--- src/rtl/display_scan_mux_pkg.sv ---
// display_scan_mux_pkg: shared display source indices, digit width default and source packing helper
package display_scan_mux_pkg;
    localparam int SRC_CURRENT = 0;
    localparam int SRC_ALARM   = 1;
    localparam int SRC_KEYPAD  = 2;
    localparam int DIGIT_W_DEF = 4;
    function automatic int src_offset(input int src, input int digit, input int num_digits, input int digit_w);
        return (src * num_digits + digit) * digit_w;
    endfunction
endpackage

--- src/rtl/display_scan_mux_scan_prescaler.sv ---
// scan_prescaler: counts 0..DIV-1 while enabled and flags the last count
module scan_prescaler #(
    parameter int DIV = 1000
) (
    input  logic clk,
    input  logic reset,
    input  logic en,
    output logic tick
);
    localparam int CNT_W = DIV > 1 ? $clog2(DIV) : 1;
    logic [CNT_W-1:0] cnt;
    always_comb tick = en && cnt == CNT_W'(DIV - 1);
    always_ff @(posedge clk or posedge reset)
        if (reset) cnt <= '0;
        else if (en) cnt <= tick ? '0 : cnt + 1'b1;
endmodule

--- src/rtl/display_scan_mux.sv ---
// display_scan_mux: frame-synchronous source select, blinking and leading-zero blanking for a scanned display
module display_scan_mux
    import display_scan_mux_pkg::*;
#(
    parameter int NUM_SOURCES = 3,
    parameter int NUM_DIGITS  = 4,
    parameter int DIGIT_W     = DIGIT_W_DEF,
    parameter int SCAN_DIV    = 1000,
    parameter int BLINK_DIV   = 64,
    localparam int SEL_W = NUM_SOURCES > 1 ? $clog2(NUM_SOURCES) : 1,
    localparam int IDX_W = NUM_DIGITS > 1 ? $clog2(NUM_DIGITS) : 1
) (
    input  logic                                  clk,
    input  logic                                  reset,
    input  logic [NUM_SOURCES*NUM_DIGITS*DIGIT_W-1:0] source_data,
    input  logic [SEL_W-1:0]                      selector,
    input  logic [NUM_DIGITS-1:0]                 blink_mask,
    input  logic                                  blank_leading,
    output logic [DIGIT_W-1:0]                    digit_value,
    output logic [NUM_DIGITS-1:0]                 digit_enable,
    output logic [IDX_W-1:0]                      digit_index,
    output logic                                  frame_start
);
    localparam int FC_W = BLINK_DIV > 1 ? $clog2(BLINK_DIV) : 1;
    logic                            run, tick, fs, lz, zero_hi;
    logic [IDX_W-1:0]                idx_n;
    logic [NUM_DIGITS*DIGIT_W-1:0]   snap, snap_n;
    logic [NUM_DIGITS-1:0]           mask, mask_n, en_n;
    logic                            blank, blank_n, blink_on, blink_n;
    logic [FC_W-1:0]                 fcnt, fcnt_n;
    logic [SEL_W-1:0]                src;
    logic [DIGIT_W-1:0]              val_n;
    scan_prescaler #(.DIV(SCAN_DIV)) u_prescaler (
        .clk(clk),
        .reset(reset),
        .en(run),
        .tick(tick)
    );
    // run is low only on the first edge after reset, which is frame start 0
    always_comb begin
        fs = !run || (tick && digit_index == IDX_W'(NUM_DIGITS - 1));
        src = int'(selector) < NUM_SOURCES ? selector : '0;
        snap_n = snap;
        mask_n = mask;
        blank_n = blank;
        fcnt_n = fcnt;
        blink_n = blink_on;
        idx_n = tick ? digit_index + 1'b1 : digit_index;
        if (fs) begin
            idx_n = '0;
            mask_n = blink_mask;
            blank_n = blank_leading;
            for (int d = 0; d < NUM_DIGITS; d++)
                snap_n[d*DIGIT_W +: DIGIT_W] = source_data[src_offset(int'(src), d, NUM_DIGITS, DIGIT_W) +: DIGIT_W];
            if (run) begin
                fcnt_n = fcnt == FC_W'(BLINK_DIV - 1) ? '0 : fcnt + 1'b1;
                blink_n = fcnt == FC_W'(BLINK_DIV - 1) ? !blink_on : blink_on;
            end
        end
        val_n = snap_n[int'(idx_n)*DIGIT_W +: DIGIT_W];
        lz = 1'b0;
        zero_hi = 1'b1;
        for (int d = NUM_DIGITS - 1; d > 0; d--) begin
            zero_hi = zero_hi && snap_n[d*DIGIT_W +: DIGIT_W] == '0;
            if (IDX_W'(d) == idx_n) lz = zero_hi;
        end
        en_n = (mask_n[idx_n] && !blink_n) || (blank_n && lz) ? '0 : NUM_DIGITS'(1) << idx_n;
    end
    always_ff @(posedge clk or posedge reset)
        if (reset) begin
            run <= 1'b0;
            digit_index <= '0;
            snap <= '0;
            mask <= '0;
            blank <= 1'b0;
            fcnt <= '0;
            blink_on <= 1'b1;
            digit_value <= '0;
            digit_enable <= '0;
            frame_start <= 1'b0;
        end else begin
            run <= 1'b1;
            digit_index <= idx_n;
            snap <= snap_n;
            mask <= mask_n;
            blank <= blank_n;
            fcnt <= fcnt_n;
            blink_on <= blink_n;
            digit_value <= val_n;
            digit_enable <= en_n;
            frame_start <= fs;
        end
endmodule

--- config.mk ---
export PLATFORM = asap7
export DESIGN_NAME = display_scan_mux
export DESIGN_NICKNAME = d
export VERILOG_FILES = /design/src/rtl/display_scan_mux_pkg.sv /design/src/rtl/display_scan_mux_scan_prescaler.sv /design/src/rtl/display_scan_mux.sv
export SDC_FILE = /design/constraint.sdc
export NUM_CORES = 1
export LEC_CHECK = 0
export BUFFER_PORTS_ARGS = -buffer_cell BUFx2_ASAP7_75t_R
export CAP_MARGIN = 20
export CORE_AREA = 1 1 10.5 10.7
export CORNER = WC
export DETAILED_ROUTE_END_ITERATION = 8
export DIE_AREA = 0 0 11.5 11.7
export GPL_ROUTABILITY_DRIVEN = 0
export PLACE_DENSITY = 0.81
export SLEW_MARGIN = 25
export SYNTH_ARGS = -nofsm -noshare
export SYNTH_HDL_FRONTEND = slang
export SYNTH_HIERARCHICAL = 1
export SYNTH_MINIMUM_KEEP_SIZE = 0
export SYNTH_SLANG_ARGS = --single-unit
--- constraint.sdc ---
# times in ps, capacitances in fF
create_clock -name clk -period 635 [get_ports clk]
set_clock_uncertainty 15 [all_clocks]
set_input_delay 127 -clock clk [delete_from_list [all_inputs] [get_ports clk]]
set_output_delay 127 -clock clk [all_outputs]
set_load 2 [all_outputs]
==> qor.yml, run 1 <==
cts:
  cts_buffers: 5
  clkSinkCount: 50
  h-tree-depth: 2
  ctsHoldBuffers: 0
  clkTransAtPathRegs_ps: 73
  cts_tree: "built"
  clk_latency_ps: 87
  root_buffer: "BUFx2"
  clockBufferDepth: 2
worst_setup_path:
  crit_arrival_ps: 739
  rr_startpoint: "u_prescaler/cnt[6]"
  reg2reg_slack_ps: -32
  max_stage_delay_ps: 113
  ff2ff_path_depth: 13
  critPathRequiredTime_ps: 707
  cp.depth: 13
  crit_type: "flop to flop"
  worstPathMaxFanout: 6
  path_delay_family: "simple AND/OR/NAND/NOR gates"
  cp_slowest_cell: "DFFASRHQNx1"
  end_kind: "flop"
  worstPathCellList: "OR2x6 -> OR5x1 -> OR4x2 -> INVx3 -> AND3x4 -> NOR2x2 -> INVx6 -> BUFx6f -> NOR2x2 -> AO21x1 -> OR4x1 -> AO21x1 -> OA21x2"
  r2r-end: "digit_enable[1]"
  crit_buf_inv: 3
  crit_path_start_kind: "flop"
finish:
  design_area_um2: 55.0
  utilization_pct: 61.6
  final_layout_size_suffix_gt1_share_pct: 50.7
  nNetsFinal: 502
  num_antenna_cells: 0
  syn_to_final_growth_pct: 27.0
  final_common_cell: "BUFx2"
  final_cell_mix: "BUFx2, TIEHIx1, DFFASRHQNx1"
sta:
  hold_violations: 0
  rsz0062_at_grt: "yes"
  max_freq_ghz: 1.50
  fin_crit_ps: 667
  setup_viol: 7
  worstMarginPinSlew_ps: 168
  maxSlewHeadroom_pct: 47.4
  drv_slew: 0
  setup_ws_ps: -32.4
  fin_crit_sh_pct: 105
min_path:
  min_path_type: "input pin to flop"
  min-delay-start: "blink_mask[3]"
  hold_end: "mask[3]"
  hold_depth: 2
pwr:
  p_per_area_nw_per_um2: 3100
  power_leakage_nw: 564
  fin_total_pwr_mw: 0.171
  p_seq_share_pct: 42.3
  internal-power_mw: 0.113
  p_switching_mw: 0.0565
  ir_drop_uv: 1390
  clkPwrFrac_pct: 21.8
  p_comb_share_pct: 35.9
  power_switching_share_pct: 33.2
floorplanning:
  start_util_pct: 48.5
  die_w_um: 11.5
  rows: 35
  dieArea_um2: 135
  io_pins: 68
  die_h_um: 11.7
  coreArea_um2: 89.3
placement:
  hpwlAfterDp_um: 691
  io_buffers: 67
  placed_area_um2: 53.2
logic_synthesis:
  synth_ff_type: "DFFASRHQNx1"
  synth_fa_ha_area_share_pct: 0
  synth.distinct_cells: 37
  synth_top_area_cell: "DFFASRHQNx1"
  syn_area_um2: 43.3
  ys_seq_elements: 50
  yosys.area_share.simple_pct: 22.0
  yosysSeqAreaShare_pct: 43.7
  yosysTopAreaCellShare_pct: 43.7
  synth.avg_cell_area_um2: 0.147
  synth_comb_area_leader: "simple AND/OR/NAND/NOR gates"
  yosys_warnings: 33
  ys_async_sr_fraction_pct: 100
  synth_xor_area_share_pct: 3.33
  synth_compound_gate_area_share_pct: 20.6
  postSynthCellCount: 294
  yosys-top-cells-area: "DFFASRHQNx1, AO21x1, AO222x2"
drt:
  wl_m2_um: 309
  wire_per_inst_um: 1.64
  first_pass_iters: 4
  wl_m3_um: 406
  drt_iter0_markers: 69
  m4_length_um: 98
  drc: 0
  via_count: 3261
  vias_per_cell: 6.32
  ant_nets: 0
  wl_um: 846
grt:
  grt_first_pass_wirelength_um: 1400
  grt_max_degree: 26
  grt-ovfl-total: 0
  groute.usage.overall_pct: 7.78
  grt_pass1_vias: 3121
job:
  drv_cap: 0
status:
  violations: "setup timing"
  status: "finished with violations"
[cell families (layout without fill, tap and decap cells)]
group / Yosys count / count (layout)
buffers and inverters: 52 / 155
XOR/XNOR: 9 / 9
AO/OA/AOI/OAI: 80 / 80
other: 2 / 51
flip-flops: 50 / 50
AND/OR/NAND/NOR: 101 / 101
[final cells by class]
cell class,instances,area [µm²]
timing repair buffer,120,9.37
fill,469,34.3
timing repair inverter,1,0.0875
clock inverter,2,0.190
tap,70,2.04
clock buffer,6,0.569
multi-input combinational,190,20.1
tie,51,2.23
sequential,50,19.0
inverter,26,1.44
[power groups by stage]
stage / Combinational (mW) / Clock [mW] / Sequential [mW]
4_1_cts: 0.0606 / 0.0372 / 0.0720
3_3_place_gp: 0.0591 / 0 / 0.0736
2_1_floorplan: 0.0429 / 0 / 0.0755
6_report: 0.0613 / 0.0371 / 0.0721
5_1_grt: 0.0642 / 0.0396 / 0.0727
3_5_place_dp: 0.0599 / 0 / 0.0736
[worst max path at each step]
stage | start | to | slack, ps
CTS | u_prescaler/cnt[6] | digit_enable[1] | -32
finish | u_prescaler/cnt[6] | digit_enable[1] | -32
floorplan | u_prescaler/cnt[7] | digit_enable[1] | -46
detailed placement | u_prescaler/cnt[7] | digit_enable[1] | -23
global route | u_prescaler/cnt[7] | digit_enable[1] | -44
global placement | u_prescaler/cnt[7] | digit_enable[1] | -16
[sequential cells by signal, indices dropped and copies added (netlist names)]
register / cells
blank: 1
blink_on: 1
digit_enable: 4
digit_index: 2
digit_value: 4
fcnt: 6
frame_start: 1
mask: 4
run: 1
snap: 16
u_prescaler/cnt: 10
[cell usage after synthesis, types with 2 or more instances]
| master | number |
|---|---|
| BUFx3 | 7 |
| OA211x2 | 7 |
| OR4x1 | 9 |
| NAND2x1 | 4 |
| AND3x1 | 6 |
| AND2x2 | 23 |
| NOR2x1 | 20 |
| BUFx12f | 4 |
| OR5x1 | 3 |
| INVx1 | 21 |
| AND3x2 | 3 |
| OR2x2 | 13 |
| OR3x1 | 12 |
| AO222x2 | 15 |
| AO21x1 | 42 |
| BUFx2 | 11 |
| AO21x2 | 3 |
| OA21x2 | 4 |
| DFFASRHQNx1 | 50 |
| OAI21x1 | 7 |
| XNOR2x2 | 2 |
| TIEHIx1 | 2 |
| BUFx6f | 3 |
| XOR2x2 | 7 |
| NOR2x2 | 3 |
| INVx3 | 2 |
[through the flow]
step	setup TNS [ps]	hold slack, ps	cells	setup WS (ps)
6_report	-170	40.0	516	-32.4
5_1_grt	-248	33.0	516	-44.0
4_1_cts	-169	40.2	513	-32.3
3_5_place_dp	-111	70.3	499	-23.4
3_3_place_gp	-49.7	67.7	499	-16.1
2_1_floorplan	-192	63.8	343	-46.3
[worst reg2reg max path, stage delays in order, from the launching register on]
cell         delay [ps]
DFFASRHQNx1         113
OR2x6                48
OR5x1                75
OR4x2                76
INVx3                18
AND3x4               43
NOR2x2               30
INVx6                26
BUFx6f               35
NOR2x2               14
AO21x1               39
OR4x1                59
AO21x1               40
OA21x2               37
[metal layers]
metal  up-vias  global-route usage (%)  share of wire (%)
M4          29                    2.76                 12
M3         225                    15.2                 48
M7           -                       0                  0
M2        1739                    18.0                 37
M1        1268                       -                  -
M6           0                       0                  0
M5           0                    2.23                3.7
[timing repair]
item	CTS	global route
setup endpoints to repair	8	8
resized for setup	4	7
gates cloned	1	0
setup buffers	5	3
pin swaps	3	5
No activity file was read; power rests on OpenSTA's default activity.
==> inputs of run 2 (changes only) <==
TNS_END_PERCENT = 50   (was unset)
==> qor.yml, run 2 (synthesized netlist as in run 1, its figures left out) <==
status:
  status: "finished with violations"  # unchanged
  violations: "setup timing"  # unchanged
cts:
  clkTransAtPathRegs_ps: 73  # about the same
  h-tree-depth: 2  # unchanged
  cts_buffers: 5  # unchanged
  ctsHoldBuffers: 0  # unchanged
  cts_tree: "built"  # unchanged
  clkSinkCount: 50  # unchanged
  root_buffer: "BUFx2"  # unchanged
  clk_latency_ps: 88  # was 87 ps
  clockBufferDepth: 2  # unchanged
floorplanning:
  die_w_um: 11.5  # unchanged
  rows: 35  # unchanged
  start_util_pct: 48.5  # unchanged
  die_h_um: 11.7  # unchanged
  io_pins: 68  # unchanged
  dieArea_um2: 135  # unchanged
  coreArea_um2: 89.3  # unchanged
finish:
  final_common_cell: "BUFx2"  # unchanged
  utilization_pct: 59.9  # was 61.6%
  top_register: "snap"  # unchanged
  syn_to_final_growth_pct: 23.5  # was 27.0%
  largest_reg_flops: 16  # unchanged
  reg_top3: "snap x16, u_prescaler/cnt x10, fcnt x6"  # unchanged
  final_layout_size_suffix_gt1_share_pct: 48.4  # was 50.7%
  nNetsFinal: 486  # was 502
  final_cell_mix: "BUFx2, TIEHIx1, DFFASRHQNx1"  # unchanged
  num_antenna_cells: 0  # unchanged
grt:
  grt-ovfl-total: 0  # unchanged
  grt_first_pass_wirelength_um: 1370  # was 1400 µm
  groute.usage.overall_pct: 7.68  # was 7.78%
  grt_pass1_vias: 3069  # was 3,121
  grt_max_degree: 41  # was 26
worst_setup_path:
  worstPathMaxFanout: 7  # was 6
  crit_arrival_ps: 743  # was 739 ps
  r2r-end: "digit_enable[1]"  # unchanged
  end_kind: "flop"  # unchanged
  crit_type: "flop to flop"  # unchanged
  crit_path_start_kind: "flop"  # unchanged
  rr_startpoint: "u_prescaler/cnt[7]"  # was u_prescaler/cnt[6]
  worstSetupEndpoint: "digit_enable[1]"  # unchanged
  critPathRequiredTime_ps: 706  # was 707 ps
  crit_start: "u_prescaler/cnt[7]"  # was u_prescaler/cnt[6]
  reg2reg_slack_ps: -37  # was -32 ps
  ff2ff_path_depth: 13  # unchanged
drt:
  wl_um: 830  # was 846 µm
  m4_length_um: 82  # was 98 µm
  ant_nets: 0  # unchanged
  wl_m2_um: 295  # was 309 µm
  drt_iter0_markers: 48  # was 69
  wl_m3_um: 403  # was 406 µm
  via_count: 3224  # was 3,261
  wire_per_inst_um: 1.66  # was 1.64 µm
  first_pass_iters: 4  # unchanged
  drc: 0  # unchanged
  vias_per_cell: 6.45  # was 6.32
job:
  drv_cap: 0  # unchanged
pwr:
  power_leakage_nw: 529  # was 564 nW
  ir_drop_uv: 994  # was 1390 µV
  p_per_area_nw_per_um2: 3140  # was 3100 nW/µm²
sta:
  rsz0062_at_grt: "yes"  # unchanged
  drv_slew: 0  # unchanged
  setup_ws_ps: -37.1  # was -32.4 ps
  maxSlewHeadroom_pct: 43.1  # was 47.4%
  fin_crit_ps: 672  # was 667 ps
  hold_violations: 0  # unchanged
  fin_crit_sh_pct: 106  # was 105%
  setup_viol: 8  # was 7
  worstMarginPinSlew_ps: 182  # was 168 ps
  max_freq_ghz: 1.49  # was 1.50 GHz
placement:
  hpwlAfterDp_um: 674  # was 691 µm
  io_buffers: 67  # unchanged
  place_ws_ps: -21.5  # was -23.4 ps
min_path:
  min_path_type: "input pin to flop"  # unchanged
  hold_depth: 2  # unchanged
run 2: cell count changes in the layout (fill, tap and decap cells not counted), moves of 2 or more:
| cell | change |
|---|---|
| BUFx6f | -2 |
| INVx2 | -2 |
| BUFx2 | -13 |
| INVx3 | +2 |
run 2: worst min path at each step:
stage / from / to / slack, ps
2_1_floorplan: blank / blank / 64
3_3_place_gp: blank / blank / 66
3_5_place_dp: blank / blank / 67
4_1_cts: blink_mask[3] / mask[3] / 37
5_1_grt: blink_mask[3] / mask[3] / 30
6_report: blink_mask[1] / mask[1] / 39
run 2: routing by layer:
metal	up-vias	share of wire, %	track usage (%)
M6	0	0	0
M1	1236	-	-
M3	208	49	15.2
M7	-	0	0
M2	1735	36	17.0
M4	45	9.9	2.20
M5	0	5.9	3.34
run 2: where the power goes:
group          total (mW)  internal [mW]  switching (mW)
Combinational      0.0592         0.0321          0.0267
Sequential         0.0719         0.0663         0.00540
Clock              0.0371         0.0132          0.0239
run 2: worst max-delay path, stage by stage (launching register included):
cell,delay [ps]
DFFASRHQNx1,115
OR2x6,49
OR5x1,77
OR4x2,76
INVx3,17
AND3x4,43
NOR2x2,29
INVx6,26
BUFx3,34
NOR2x1,14
AO21x1,38
OR4x1,59
AO21x1,38
OA21x2,37
run 2: through the flow:
stage | TNS [ps] | area (µm²) | instances | hold slack, ps | power, mW
finish | -249 | 53.5 | 500 | 39.4 | 0.168
detailed placement | -122 | 52.3 | 488 | 67.1 | 0.132
global route | -359 | 53.5 | 500 | 30.0 | 0.174
CTS | -238 | 53.5 | 500 | 37.0 | 0.168
floorplan | -192 | 45.7 | 343 | 63.8 | 0.118
global placement | -57.8 | 52.3 | 488 | 65.8 | 0.131
run 2: area by class of cell:
cell class / count / area (µm²)
inverter: 26 / 1.44
tie: 51 / 2.23
timing repair inverter: 1 / 0.0875
multi-input combinational: 190 / 20.1
sequential: 50 / 19.0
clock buffer: 6 / 0.569
clock inverter: 2 / 0.190
timing repair buffer: 104 / 7.87
tap: 70 / 2.04
fill: 465 / 35.8
run 2: what timing repair did:
action,in CTS,in global routing
pin swaps,1,2
setup buffers,3,0
gates resized for setup,1,2
cloned,1,0
endpoints found under the setup margin,8,8
==> inputs of run 3 (changes only) <==
--- a/config.mk
+++ b/config.mk
@@ -9,6 +9,6 @@
 export CAP_MARGIN = 20
-export CORE_AREA = 1 1 10.5 10.7
+export CORE_AREA = 0.8 0.8 10.3 10.5
 export CORNER = WC
 export DETAILED_ROUTE_END_ITERATION = 8
-export DIE_AREA = 0 0 11.5 11.7
+export DIE_AREA = 0 0 11.1 11.3
 export GPL_ROUTABILITY_DRIVEN = 0
==> constraint.sdc (replaced) <==
# times in ps, capacitances in fF
create_clock -name clk -period 635 [get_ports clk]
set_clock_uncertainty 15 [all_clocks]
set_input_delay 0 -clock clk [delete_from_list [all_inputs] [get_ports clk]]
set_output_delay 0 -clock clk [all_outputs]
set_load 2 [all_outputs]
==> qor.yml, run 3 (synthesized netlist as in run 1, its figures left out) <==
status:
  status: "finished with violations"  # unchanged
  violations: "setup timing"  # unchanged
worst_setup_path:
  critPathRequiredTime_ps: 703  # was 706 ps
  end_kind: "flop"  # unchanged
  cp_slowest_cell: "DFFASRHQNx1"  # unchanged
  crit_arrival_ps: 736  # was 743 ps
  worstPathMaxFanout: 7  # unchanged
  crit_path_start_kind: "flop"  # unchanged
  crit_start: "u_prescaler/cnt[7]"  # unchanged
  worstPathCellList: "OR2x6 -> OR5x1 -> OR4x2 -> INVx3 -> AND3x4 -> NOR2x2 -> INVx6 -> BUFx6f -> NOR2x2 -> AO21x1 -> OR4x1 -> AO21x1 -> OA21x2"  # was OR2x6 -> OR5x1 -> OR4x2 -> INVx3 -> AND3x4 -> NOR2x2 -> INVx6 -> BUFx3 -> NOR2x1 -> AO21x1 -> OR4x1 -> AO21x1 -> OA21x2
  rr_startpoint: "u_prescaler/cnt[7]"  # unchanged
  max_stage_delay_ps: 111  # was 115 ps
  crit_type: "flop to flop"  # unchanged
  crit_buf_inv: 3  # unchanged
  path_delay_family: "simple AND/OR/NAND/NOR gates"  # unchanged
cts:
  h-tree-depth: 2  # unchanged
  cts_tree: "built"  # unchanged
  root_buffer: "BUFx2"  # unchanged
  clkSinkCount: 50  # unchanged
  clkTransAtPathRegs_ps: 69  # was 73 ps
  clockBufferDepth: 2  # unchanged
  clk_latency_ps: 85  # was 88 ps
  cts_buffers: 5  # unchanged
sta:
  fin_crit_ps: 668  # was 672 ps
  setup_ws_ps: -33.1  # was -37.1 ps
  drv_slew: 0  # unchanged
  hold_violations: 0  # unchanged
  setup_viol: 8  # unchanged
  fin_hold_ws_ps: 6.12  # was 39.4 ps
  fin_crit_sh_pct: 105  # was 106%
  max_freq_ghz: 1.50  # was 1.49 GHz
  maxSlewHeadroom_pct: 41.2  # was 43.1%
  tns_ps: -189  # was -249 ps
  rsz0062_at_grt: "yes"  # unchanged
  worstMarginPinSlew_ps: 188  # was 182 ps
finish:
  final_cell_mix: "BUFx2, TIEHIx1, DFFASRHQNx1"  # unchanged
  nNetsFinal: 554  # was 486
  multiInputGateArea_um2: 20.2  # was 20.1 µm²
  final_common_cell: "BUFx2"  # unchanged
  top_register: "snap"  # unchanged
  final_layout_size_suffix_gt1_share_pct: 55.7  # was 48.4%
  syn_to_final_growth_pct: 35.5  # was 23.5%
  num_antenna_cells: 0  # unchanged
  n_fill_cell: 426  # was 465
  reg_top3: "snap x16, u_prescaler/cnt x10, fcnt x6"  # unchanged
  stdcell_count: 567  # was 500
  regArea_um2: 19.0  # unchanged
  largest_reg_flops: 16  # unchanged
floorplanning:
  die_w_um: 11.1  # was 11.5 µm
  dieArea_um2: 125  # was 135 µm²
  start_util_pct: 48.5  # unchanged
  die_h_um: 11.3  # was 11.7 µm
  coreArea_um2: 89.3  # unchanged
  rows: 35  # unchanged
  io_pins: 68  # unchanged
min_path:
  min_path_type: "input pin to flop"  # unchanged
  min-delay-start: "source_data[43]"  # was blink_mask[1]
pwr:
  fin_total_pwr_mw: 0.170  # was 0.168 mW
  internal-power_mw: 0.113  # was 0.112 mW
  power_leakage_nw: 604  # was 529 nW
  p_per_area_nw_per_um2: 2900  # was 3140 nW/µm²
  p_switching_mw: 0.0569  # was 0.0560 mW
  ir_drop_uv: 1040  # was 994 µV
  clkPwrFrac_pct: 17.8  # was 22.0%
  p_comb_share_pct: 39.8  # was 35.2%
  p_seq_share_pct: 42.4  # was 42.7%
  power_switching_share_pct: 33.4  # was 33.3%
placement:
  dp.cells: 493  # was 488
  hpwlAfterDp_um: 682  # was 674 µm
  io_buffers: 67  # unchanged
drt:
  via_count: 3521  # was 3,224
  drt_iter0_markers: 83  # was 48
  drc: 0  # unchanged
  first_pass_iters: 4  # unchanged
  ant_nets: 0  # unchanged
  wl_um: 928  # was 830 µm
  vias_per_cell: 6.21  # was 6.45
  wire_per_inst_um: 1.64  # was 1.66 µm
grt:
  groute.usage.overall_pct: 9.13  # was 7.68%
  grt_first_pass_wirelength_um: 1510  # was 1370 µm
  grt_max_degree: 41  # unchanged
  grt-ovfl-total: 0  # unchanged
  grt_pass1_vias: 3514  # was 3,069
job:
  drv_cap: 0  # unchanged
## run 3: area by class of cell
cell class                      count  area share [%]
Clock buffer                        6           0.745
Clock inverter                      1           0.149
Inverter                           26            2.46
Multi-Input combinational cell    190            34.5
Sequential cell                    50            32.3
Tap cell                           70            3.48
Tie cell                           51            3.80
Timing Repair Buffer              172            22.5
Timing Repair inverter              1           0.149
## run 3: per-layer routing
metal	track usage (%)	wire, µm	part of all wire [%]
M2	19.9	325	35
M3	19.5	465	50
M4	2.26	85	9.2
M5	2.82	51	5.5
M6	0	0	0
M7	0	0	0
## run 3: metrics by stage
stage / worst slack, ps / util, % / cell area [µm²]
after floorplan: -46.3 / - / 45.7
final: -33.1 / 65.7 / 58.7
after global routing: -48.7 / 65.7 / 58.7
after global placement: -12.8 / 59.1 / 52.8
after detailed placement: -16.2 / 59.2 / 52.8
after CTS: -30.1 / 65.1 / 58.1
## run 3: worst reg2reg max path, stage by stage, from the launching register on
cell	delay, ps
DFFASRHQNx1	111
OR2x6	48
OR5x1	76
OR4x2	76
INVx3	17
AND3x4	43
NOR2x2	29
INVx6	29
BUFx6f	35
NOR2x2	12
AO21x1	38
OR4x1	59
AO21x1	41
OA21x2	37
## run 3: power by group through the flow
| stage | Clock [mW] | Sequential, mW | Combinational (mW) |
|---|---|---|---|
| 2_1_floorplan | 0 | 0.0755 | 0.0429 |
| 3_3_place_gp | 0 | 0.0734 | 0.0581 |
| 3_5_place_dp | 0 | 0.0734 | 0.0592 |
| 4_1_cts | 0.0306 | 0.0719 | 0.0661 |
| 5_1_grt | 0.0327 | 0.0725 | 0.0709 |
| 6_report | 0.0303 | 0.0721 | 0.0678 |
## run 3: worst paths after layout
kind / endpoint / slack [ps] / cells after the start
worst max-delay path: digit_enable[1] / -33 / 13
worst min-delay path: snap[11] / 6 / 4
worst max register to register: digit_enable[1] / -33 / 13
worst min register to register: blank / 68 / 1
max in group asynchronous: blink_on / 487 / 5
min in group asynchronous: u_prescaler/cnt[2] / 13 / 6
## run 3: repair_timing
action | 4_1_cts | 5_1_grt
hold buffers | 55 | 4
endpoints found under the hold margin | 69 | 3
gates resized for setup | 8 | 1
setup endpoints to repair | 8 | 8
pin swaps | 5 | 3
cloned | 1 | 0
setup buffers | 4 | 3
